<file path="src/rtl/bitrev_stream_ctrl.sv">
// Streaming bit-reversal reorder buffer: serial coefficients in natural order are
// collected into a ping-pong bank pair and replayed in bit-reversed or natural order.
module bitrev_stream_ctrl #(
    parameter int unsigned DATA_WIDTH = 16,
    parameter int unsigned N          = 16,
    localparam int unsigned LOGN      = $clog2(N)
) (
    input  logic                  clk,
    input  logic                  rst,
    input  logic                  s_valid,
    output logic                  s_ready,
    input  logic [DATA_WIDTH-1:0] s_data,
    input  logic                  rev_en,
    output logic                  m_valid,
    input  logic                  m_ready,
    output logic [DATA_WIDTH-1:0] m_data,
    output logic                  m_last,
    output logic [LOGN-1:0]       m_idx,
    output logic                  busy
);

    localparam logic [LOGN-1:0] LAST_IDX = LOGN'(N - 1);

    logic [DATA_WIDTH-1:0] mem [2][N];
    logic [1:0]            full;
    logic [1:0]            mode;
    logic                  wr_bank;
    logic                  rd_bank;
    logic [LOGN-1:0]       wr_cnt;
    logic [LOGN-1:0]       rd_cnt;
    logic                  s_fire;
    logic                  m_fire;
    logic                  wr_done;
    logic                  rd_done;

    function automatic logic [LOGN-1:0] bitrev(input logic [LOGN-1:0] x);
        logic [LOGN-1:0] r;
        r = '0;
        for (int unsigned i = 0; i < LOGN; i++) begin
            r[i] = x[LOGN-1-i];
        end
        return r;
    endfunction

    assign s_ready = !full[wr_bank];
    assign m_valid = full[rd_bank];
    assign s_fire  = s_valid && s_ready;
    assign m_fire  = m_valid && m_ready;
    assign wr_done = s_fire && (wr_cnt == LAST_IDX);
    assign rd_done = m_fire && (rd_cnt == LAST_IDX);

    assign m_idx  = mode[rd_bank] ? bitrev(rd_cnt) : rd_cnt;
    assign m_data = mem[rd_bank][m_idx];
    assign m_last = m_valid && (rd_cnt == LAST_IDX);
    assign busy   = (|full) || (wr_cnt != '0);

    // Write and read pointers; fill and free always target different banks.
    always_ff @(posedge clk) begin
        if (rst) begin
            full    <= '0;
            mode    <= '0;
            wr_bank <= 1'b0;
            rd_bank <= 1'b0;
            wr_cnt  <= '0;
            rd_cnt  <= '0;
        end else begin
            if (s_fire) begin
                wr_cnt <= wr_cnt + LOGN'(1);
            end
            if (wr_done) begin
                full[wr_bank] <= 1'b1;
                mode[wr_bank] <= rev_en;
                wr_cnt        <= '0;
                wr_bank       <= !wr_bank;
            end
            if (m_fire) begin
                rd_cnt <= rd_cnt + LOGN'(1);
            end
            if (rd_done) begin
                full[rd_bank] <= 1'b0;
                rd_cnt        <= '0;
                rd_bank       <= !rd_bank;
            end
        end
    end

    // Coefficient storage is deliberately not cleared by reset.
    always_ff @(posedge clk) begin
        if (s_fire) begin
            mem[wr_bank][wr_cnt] <= s_data;
        end
    end

endmodule

</file>
<file path="config.mk">
export PLATFORM = ihp-sg13g2
export DESIGN_NAME = bitrev_stream_ctrl
export DESIGN_NICKNAME = d
export VERILOG_FILES = /design/src/rtl/bitrev_stream_ctrl.sv
export SDC_FILE = /design/constraint.sdc
export NUM_CORES = 1
export LEC_CHECK = 0
export ABC_AREA = 1
export BUFFER_PORTS_ARGS = -buffer_cell sg13g2_buf_1
export CAP_MARGIN = 25
export CORE_ASPECT_RATIO = 1.1
export CORE_UTILIZATION = 50
export CTS_BUF_LIST = sg13g2_buf_4
export CTS_CLUSTER_DIAMETER = 40
export DETAILED_ROUTE_END_ITERATION = 16
export PLACE_DENSITY = 0.69
export SYNTH_ARGS = -nofsm -noshare
export SYNTH_HDL_FRONTEND = slang
export SYNTH_SLANG_ARGS = --single-unit
</file>
<file path="constraint.sdc">
create_clock -name clk -period 1.5 [get_ports clk]
set_input_delay 0.3 -clock clk [delete_from_list [all_inputs] [get_ports clk]]
set_output_delay 0.3 -clock clk [all_outputs]
set_load 0.02 [all_outputs]
</file>
Yosys cells after proc, flatten, opt, wreduce, memory -nomap -nowiden
Memories as Yosys holds them, arrays and structs flattened. A register that Yosys moved wholly into a read port is not among the register bits.
Index checks and enable logic that the tools add are counted.
{ "totals": {"ff_bits": 14, "ramBits": 512, "input_bits": 21, "output_inout_bits": 24, "wordCells": 63, "memories": 1} }
{ "mem_list": {"columns": ["memory", "depth", "word_bits", "rd", "rd_clocked_by_memory_dff", "write_ports", "line_no", "source"], "rows": [
  ["mem", 2, 256, 1, 1, 1, "24", "logic [DATA_WIDTH-1:0] mem [2][N];"]
]} }
{ "classes": {"add_sub_neg": 2, "magnitude_cmp": 7, "eq_ne": 2, "mux": 24, "bitwise_logic": 5, "reduce_logical": 16} }
{ "op_table": {"columns": ["cell", "n"], "rows": [
  ["$mux 256", 1],
  ["$bmux 16 s4", 1],
  ["$demux 16 s4", 1],
  ["$mux 16", 3],
  ["$mux 1", 11],
  ["$ge 5x5->1 const B", 2],
  ["$not 4->5", 2],
  ["$add 4x1->4 const B", 2],
  ["$eq 4x4->1 const B", 2],
  ["$logic_and 1x1->1", 8],
  ["$mux 2", 3],
  ["$reduce_or 2->1", 3],
  ["$lt 5x1->1 const B", 1],
  ["$lt 1x2->1 const B", 2],
  ["$mux 4", 1],
  ["$reduce_bool 4->1", 1],
  ["$logic_not 1->1", 3],
  ["$and 2x2->2", 1],
  ["$bwmux 2", 1],
  ["$demux 1 s1", 2],
  ["$ge 1x1->1 const B", 2],
  ["$not 2->2", 1],
  ["$or 2x2->2", 1],
  ["$logic_or 1x1->1", 1]
]} }

Longest topological paths before layout
Gate-level depths: netlist of the first run.
{ "logic_depth": {"depth_word": 9, "ltp_mapped": 18, "depth_no_buf": 13} }

Worst setup path after synthesis of the first run
No wires, ideal clock.
{ "synth_timing": {"kind": "register to output", "from": "register rd_bank", "to": "output m_data[14]", "arrival_ns": 1.395, "required_time_ns": 1.200, "path_slack_ns": -0.195, "stages_incl_launch_ff": 17, "path_buffers": 7, "path_cell_list": "dfrbpq_1 > buf_4 > nand2_1 > nand2_1 > buf_4 > nand2_1 > buf_4 > nand2_1 > buf_8 > buf_16 > buf_8 > buf_4 > nand3_1 > nand3_1 > nand3_1 > nand3_1 > nand2_1"} }
{ "synth_via": {"elab_chain_len": 7} }
{ "synth_lines": {"columns": ["element", "line_no", "source"], "rows": [
  ["from (decl)", "28", "logic rd_bank;"],
  ["from (signal assigned)", "82", "rd_bank <= !rd_bank;"],
  ["$mux 1 (not written as such) (2 in a row)", "52", "assign m_idx = mode[rd_bank] ? bitrev(rd_cnt) : rd_cnt;"],
  ["$mux 4", "52", null],
  ["via m_idx[0]", "18", "output logic [LOGN-1:0] m_idx,"],
  ["$not 4->5 (not written as such)", "53", "assign m_data = mem[rd_bank][m_idx];"],
  ["$bmux 16 s4", "53", null],
  ["$mux 16 (not written as such) (2 in a row)", "53", null],
  ["to (decl)", "16", "output logic [DATA_WIDTH-1:0] m_data,"]
]} }
The timed path passes the listed nets, and every way through them passes these cells. The select of a mux whose other input is x is not followed.

Worst setup path after layout of the first run
{ "layout_timing": {"from": "register rd_bank", "to": "output m_data[6]"} }
{ "layout_via": {"elab_chain_len": 7} }
{ "layout_lines": {"columns": ["element", "line_no"], "rows": [
  ["$mux 1 (not written as such) (2 in a row)", "52"],
  ["$mux 4", "52"],
  ["$not 4->5 (not written as such)", "53"],
  ["$bmux 16 s4", "53"],
  ["$mux 16 (not written as such) (2 in a row)", "53"]
]} }
No other way between the ends. The select of a mux whose other input is x is not followed.

==> run_results.csv, run 1 <==
group,metric,value,unit
worst_setup_path,cp_max_fo,7,
finish,seq_area,25800,µm²
hold_path,hold_path.class,"input pin to flip-flop",
clock_tree,htreeDepth,4,
synthesis,synthTopCellsByArea,"dfrbpq_1 54%, nand2_1 12%, o21ai_1 10%",
synthesis,ys.flop_type,"dfrbpq_1",
clock_tree,clock_sinks,527,
power,sw_frac_of_total,18.2,%
die,taps,0,
power,share_comb_of_total_power,6.2,%
route,drc_errors,0,
power,p_leak,2450,nW
power,p_sw,0.00535,W
global_route,grt_max_degree,17,
die,die_area,118000,µm²
route,drt-pass1-iter-count,5,
worst_setup_path,r2r_cells,16,
global_route,antenna_found_initial,1,
global_route,grt_pass1_vias,23700,
clock_tree,cts-root-buf,"buf_4",
clock_tree,clock_latency,0.54,ns
clock_tree,tritoncts,"done",
clock_tree,path_clk_slew,0.05,ns
status,status,"finished, violations left",
clock_tree,numCtsBuffers,121,
finish,area_growth,29.4,%
worst_setup_path,rr_startpoint,"rd_bank",
finish,final_nets,4134,
power,power_frac_clock,26.0,%
global_route,grt_pass1_wl,168,mm
synthesis,ys_seq_area_share,54.3,%
die,start_util,50.4,%
synthesis,synth_area_leader_cell,"dfrbpq_1",
timing,min_period,2.47,ns
hold_path,hp-start,"s_data[15]",
worst_setup_path,required,1.20,ns
synthesis,synth_cell_types,27,
die,die-width,329,µm
finish,drive_gt1_share,17.6,%
timing,fin_skew,0.0241,ns
power,power,0.0293,W
placement,dp_hpwl,83.9,mm
timing,tns,-17.63,ns
route,initialDrtViolationCount,1543,
finish,diodes,0,
global_route,overflow,0,
power,cellPowerDensity,477,nW/µm²
worst_setup_path,path_class,"flip-flop to output port",
synthesis,synth.top_cell.area_share,54.3,%
die,core,94200,µm²
power,irDropWorstVdd,10.6,mV
worst_setup_path,critPathLaunch,"rd_bank",
placement,gp_congestion,0.486,
finish,n_fill_cell,4717,
worst_setup_path,cp.arrival,2.17,ns
worst_setup_path,cp-end-kind,"output port",
timing,slew_viol_final,0,
timing,rsz0062_at_grt,"true",
worst_setup_path,cp-start-kind,"flip-flop",
timing,finalHoldViolCount,0,
worst_setup_path,setup.worst_path.end,"m_data[6]",
power,p_int,0.0240,W
route,detail-route-antenna-nets,0,
synthesis,synth_cells,3072,
placement,port_buffers,44,
synthesis,yosys_warnings,1,
timing,clock.fmax,0.405,GHz
global_route,grt_usage,12.2,%
die,rows,85,
status,violations,"fanout limit, setup timing",
die,die_h,358,µm
timing,drv_fanout,1,
synthesis,syn_area_per_cell,15.5,µm²
synthesis,syn_area,47500,µm²
timing,max_slew.worst_pin.slew,0.492,ns
die,io_pins,45,
job,max_cap_viol_count,0,
timing,slew_headroom,80.4,%
finish,multiInputGateArea,18600,µm²
clock_tree,clockBufferDepth,3,
finish,final_core_util,65.3,%
route,drt-vias-per-instance,5.76,
worst_setup_path,r2r_setup_slack,-0.12,ns
route,wire_per_inst,26.8,µm
hold_path,hold_depth,3,
route,wl,113,mm
finish,final_common_cell,"nand2_1",
timing,worst_slack,-0.972,ns
power,seq_power_share,67.8,%
route,num_vias,24200,
finish,most-common-layout-cells,"735 x nand2_1, 527 x tiehi, 526 x o21ai_1",
timing,fin_crit_sh,165,%
timing,setup_viol,34,
synthesis,ys_ff_latch,527,
-- critical path, stage by stage, from the launching register on --
cell      delay, ns
dfrbpq_2       0.24
nand2_2        0.09
buf_1          0.09
nand3_1        0.06
nand2_2        0.10
buf_8          0.11
buf_16         0.09
buf_16         0.08
buf_16         0.08
buf_2          0.07
nand2_1        0.03
nand3_1        0.07
nand3_1        0.06
nand3_1        0.17
nand3_1        0.09
nand2_2        0.09
buf_8          0.10
-- routing by layer --
metal	wire, µm	global-route usage, %	vias to the layer above
Metal1	-	-	12200
Metal2	58000	29.9	11200
Metal3	48900	19.5	775
Metal4	5640	0.457	10
Metal5	87	0	-
-- worst min path at each step --
stage                   to  slack [ns]
5_1_grt        mem[1][143]        0.09
3_3_place_gp   mem[1][168]        0.27
2_1_floorplan   mem[0][15]        0.26
3_5_place_dp   mem[1][117]        0.28
6_report       mem[1][143]        0.11
4_1_cts        mem[0][247]        0.02
-- through the flow --
step / setup slack (ns) / instances / instance area (µm²) / hold WS, ns
final: -0.972 / 4200 / 61500 / 0.109
after global routing: -1.16 / 4200 / 61500 / 0.0850
after CTS: -0.991 / 4162 / 59800 / 0.0206
after detailed placement: -0.664 / 3922 / 55900 / 0.278
after global placement: -0.518 / 3916 / 55800 / 0.274
after floorplan: -0.0589 / 3598 / 51600 / 0.265
-- cell type report --
type,instances,area share [%]
sequential,527,42.0
multi-input combinational,2165,30.2
timing repair buffer,699,16.6
tie,527,6.22
clock buffer,129,3.04
clock inverter,81,1.18
inverter,72,0.717
-- cells in the mapped netlist, types with 2 or more instances --
library cell    n
nand3b_1       14
nor2b_1        21
nor3_2          2
buf_8          17
nand2b_1      245
inv_2           2
buf_4          43
nand2_2         4
buf_2         103
nor2_1         12
nor2_2          2
nor3_1          8
buf_1         143
nand3_1       472
a21oi_1        41
dfrbpq_1      527
nand2_1       800
o21ai_1       526
inv_1          70
and2_1         13
-- state kept, by name, summed over array words and instances (netlist names), named ones only --
signal	flops
mem	512
rd_cnt	4
wr_cnt	4
full	2
mode	2
rd_bank	1
wr_bank	1
-- timing repair --
| action | in CTS | in global routing |
|---|---|---|
| endpoints found under the setup margin | 140 | 442 |
| pin swaps | 68 | 104 |
| setup buffers | 33 | 46 |
| hold buffers | 4 | 1 |
| resized for setup | 161 | 200 |
| hold endpoints to repair | 8 | 2 |
-- cells by family after synthesis --
group | after synthesis | share of synthesized area (%)
compound gates | 569 | 10.9
buf+inv | 379 | 7.23
flops | 527 | 54.3
mux | 1 | 0.0382
other cells | 1 | 0.0153
simple gates | 1595 | 27.5
-- power by group through the flow --
stage               clock, W  combinational (W)  sequential (W)
floorplan                  0            0.00101          0.0201
global placement           0            0.00158          0.0201
detailed placement         0            0.00162          0.0201
CTS                  0.00761            0.00176          0.0199
global route         0.00820            0.00200          0.0199
finish               0.00762            0.00182          0.0199
Note: power is estimated with default switching activity, not from simulation.
==> run 2, diff against run 1 <==
SETUP_SLACK_MARGIN = 0.1   (was unset)
==> run_results.csv, run 2 (synthesis results as in run 1) <==
group,metric,value,unit
status,status,"finished, violations left",
status,violations,"fanout limit, setup timing",
placement,gp_congestion,0.494,
die,start_util,50.4,%
timing,worst_slack,-0.960,ns
power,seq_power_share,68.0,%
worst_setup_path,cp.arrival,2.16,ns
finish,regMostFlops,"mem",
die,rows,85,
timing,drv_fanout,1,
worst_setup_path,crit_top_cell,"nand2_2",
route,detail-route-antenna-nets,0,
die,taps,0,
timing,fin_skew,0.0295,ns
power,cellPowerDensity,466,nW/µm²
global_route,overflow,0,
finish,top_regs,"mem: 512 flops, rd_cnt: 4 flops, wr_cnt: 4 flops",
worst_setup_path,cp_max_fo,8,
global_route,antenna_found_initial,1,
global_route,grt_max_degree,17,
global_route,grt_pass1_vias,23400,
timing,finalHoldViolCount,0,
timing,rsz0062_at_grt,"true",
placement,dp_hpwl,81.5,mm
timing,tns,-16.81,ns
die,die_h,358,µm
worst_setup_path,required,1.20,ns
clock_tree,cts-root-buf,"buf_4",
power,share_comb_of_total_power,5.8,%
placement,dpl_cell_area,54900,µm²
power,power,0.0292,W
worst_setup_path,crit_chain,"inv_8, nand2_2, nand2_2, nand2_2, nand2_2, buf_8, buf_1, buf_8, nand2b_1, nand3_1, nand3_1, nand3_1, nand2_2, nand2_2, nand2_2, buf_8",
route,drt-vias-per-instance,5.77,
power,sw_frac_of_total,18.1,%
worst_setup_path,cp-start-kind,"flip-flop",
timing,max_slew.worst_pin.slew,0.360,ns
timing,slew_viol_final,0,
die,die-width,329,µm
die,core,94200,µm²
route,num_vias,24300,
power,p_int,0.0239,W
worst_setup_path,crit_family,"simple AND/OR/NAND/NOR gates",
finish,largest_register_ffs,512,
finish,final_nets,4138,
finish,drive_gt1_share,17.9,%
timing,fin_crit_sh,164,%
worst_setup_path,cp-end-kind,"output port",
die,io_pins,45,
clock_tree,htreeDepth,4,
power,power_frac_clock,26.2,%
die,die_area,118000,µm²
timing,hold_slack,0.0955,ns
route,drt-pass1-iter-count,5,
finish,most-common-layout-cells,"719 x nand2_1, 527 x tiehi, 526 x o21ai_1",
clock_tree,path_clk_slew,0.05,ns
route,wl,110,mm
finish,area_growth,32.0,%
hold_path,hold_path.class,"input pin to flip-flop",
worst_setup_path,critical_path_buf_inv_count,5,
worst_setup_path,cp_slowest_cell,"dfrbpq_2",
job,max_cap_viol_count,0,
finish,final_common_cell,"nand2_1",
clock_tree,numCtsBuffers,123,
power,irDropWorstVdd,14.4,mV
timing,setup_viol,22,
timing,slew_headroom,85.7,%
placement,port_buffers,44,
clock_tree,clock_latency,0.54,ns
route,wire_per_inst,26.2,µm
finish,n_fill_cell,4534,
finish,diodes,0,
worst_setup_path,slowest_delay,0.23,ns
power,p_leak,2410,nW
route,initialDrtViolationCount,1579,
finish,final_area,62800,µm²
power,p_sw,0.00530,W
timing,clock.fmax,0.407,GHz
global_route,grt_usage,11.9,%
clock_tree,clock_sinks,527,
clock_tree,clockBufferDepth,3,
clock_tree,tritoncts,"done",
route,drc_errors,0,
global_route,grt_pass1_wl,165,mm
worst_setup_path,path_class,"flip-flop to output port",
timing,min_period,2.46,ns
run 2: cell count changes in the layout (fill, tap and decap cells not counted), moves of 4 or more:
cell and change:
buf_1 +10, inv_4 +9, buf_16 +24, inv_2 -4, nand2_2 +16, buf_8 +30, a21oi_2 +5, inv_1 +4
buf_2 -28, a21oi_1 -5, buf_4 -34, nand2_1 -16
run 2: per-stage QoR:
step	worst slack (ns)	util [%]	instances
floorplan	-0.0589	-	3598
global placement	-0.547	58.2	3890
detailed placement	-0.795	58.2	3891
CTS	-1.05	63.8	4161
global route	-1.19	66.6	4209
finish	-0.960	66.6	4209
run 2: power by group through the flow:
stage,clock network [W],logic (W),registers (W)
after floorplan,0,0.00101,0.0201
after global placement,0,0.00142,0.0201
after detailed placement,0,0.00145,0.0201
after CTS,0.00766,0.00162,0.0199
after global routing,0.00833,0.00189,0.0199
final,0.00766,0.00171,0.0199
run 2: repair_timing:
item / 4_1_cts / 5_1_grt
setup endpoints to repair: 291 / 497
pin swaps: 90 / 67
gates resized for setup: 272 / 312
hold buffers: 4 / 1
hold endpoints to repair: 8 / 3
setup buffers: 49 / 47
run 2: area by class of cell:
class | count | area [µm²] | share of cell area, %
flip-flops and latches | 527 | 25800 | 41.2
multi-input cells | 2165 | 18600 | 29.7
repair buffers | 701 | 11400 | 18.1
tie cells | 527 | 3820 | 6.09
clock buffers | 129 | 1870 | 2.98
clock inverters | 88 | 782 | 1.25
inverters | 72 | 439 | 0.700
run 2: metal layers:
metal	vias to the layer above	track usage (%)	routed length, µm
Metal5	-	0	86
Metal4	13	0.691	6810
Metal3	894	18.5	46100
Metal2	11200	29.7	57400
Metal1	12200	-	-
run 2: worst register-to-register path: cells and delay by family (launching register included):
| family | cells | stage delay, ns |
|---|---|---|
| AO/OA/AOI/OAI | 2 | 0.21 |
| buffers and inverters | 6 | 0.60 |
| flip-flops | 1 | 0.20 |
| AND/OR/NAND/NOR | 3 | 0.33 |
run 2: path summary, 6_finish.rpt:
path                                   from     endpoint  slack [ns]  cells past startpoint
worst min register to register  mem[1][186]  mem[1][186]        0.29                      2
worst min-delay path              s_data[4]   mem[1][20]         0.1                      3
worst max register to register      wr_bank   mem[0][39]        0.02                     11
worst max-delay path                rd_bank   m_data[13]       -0.96                     16
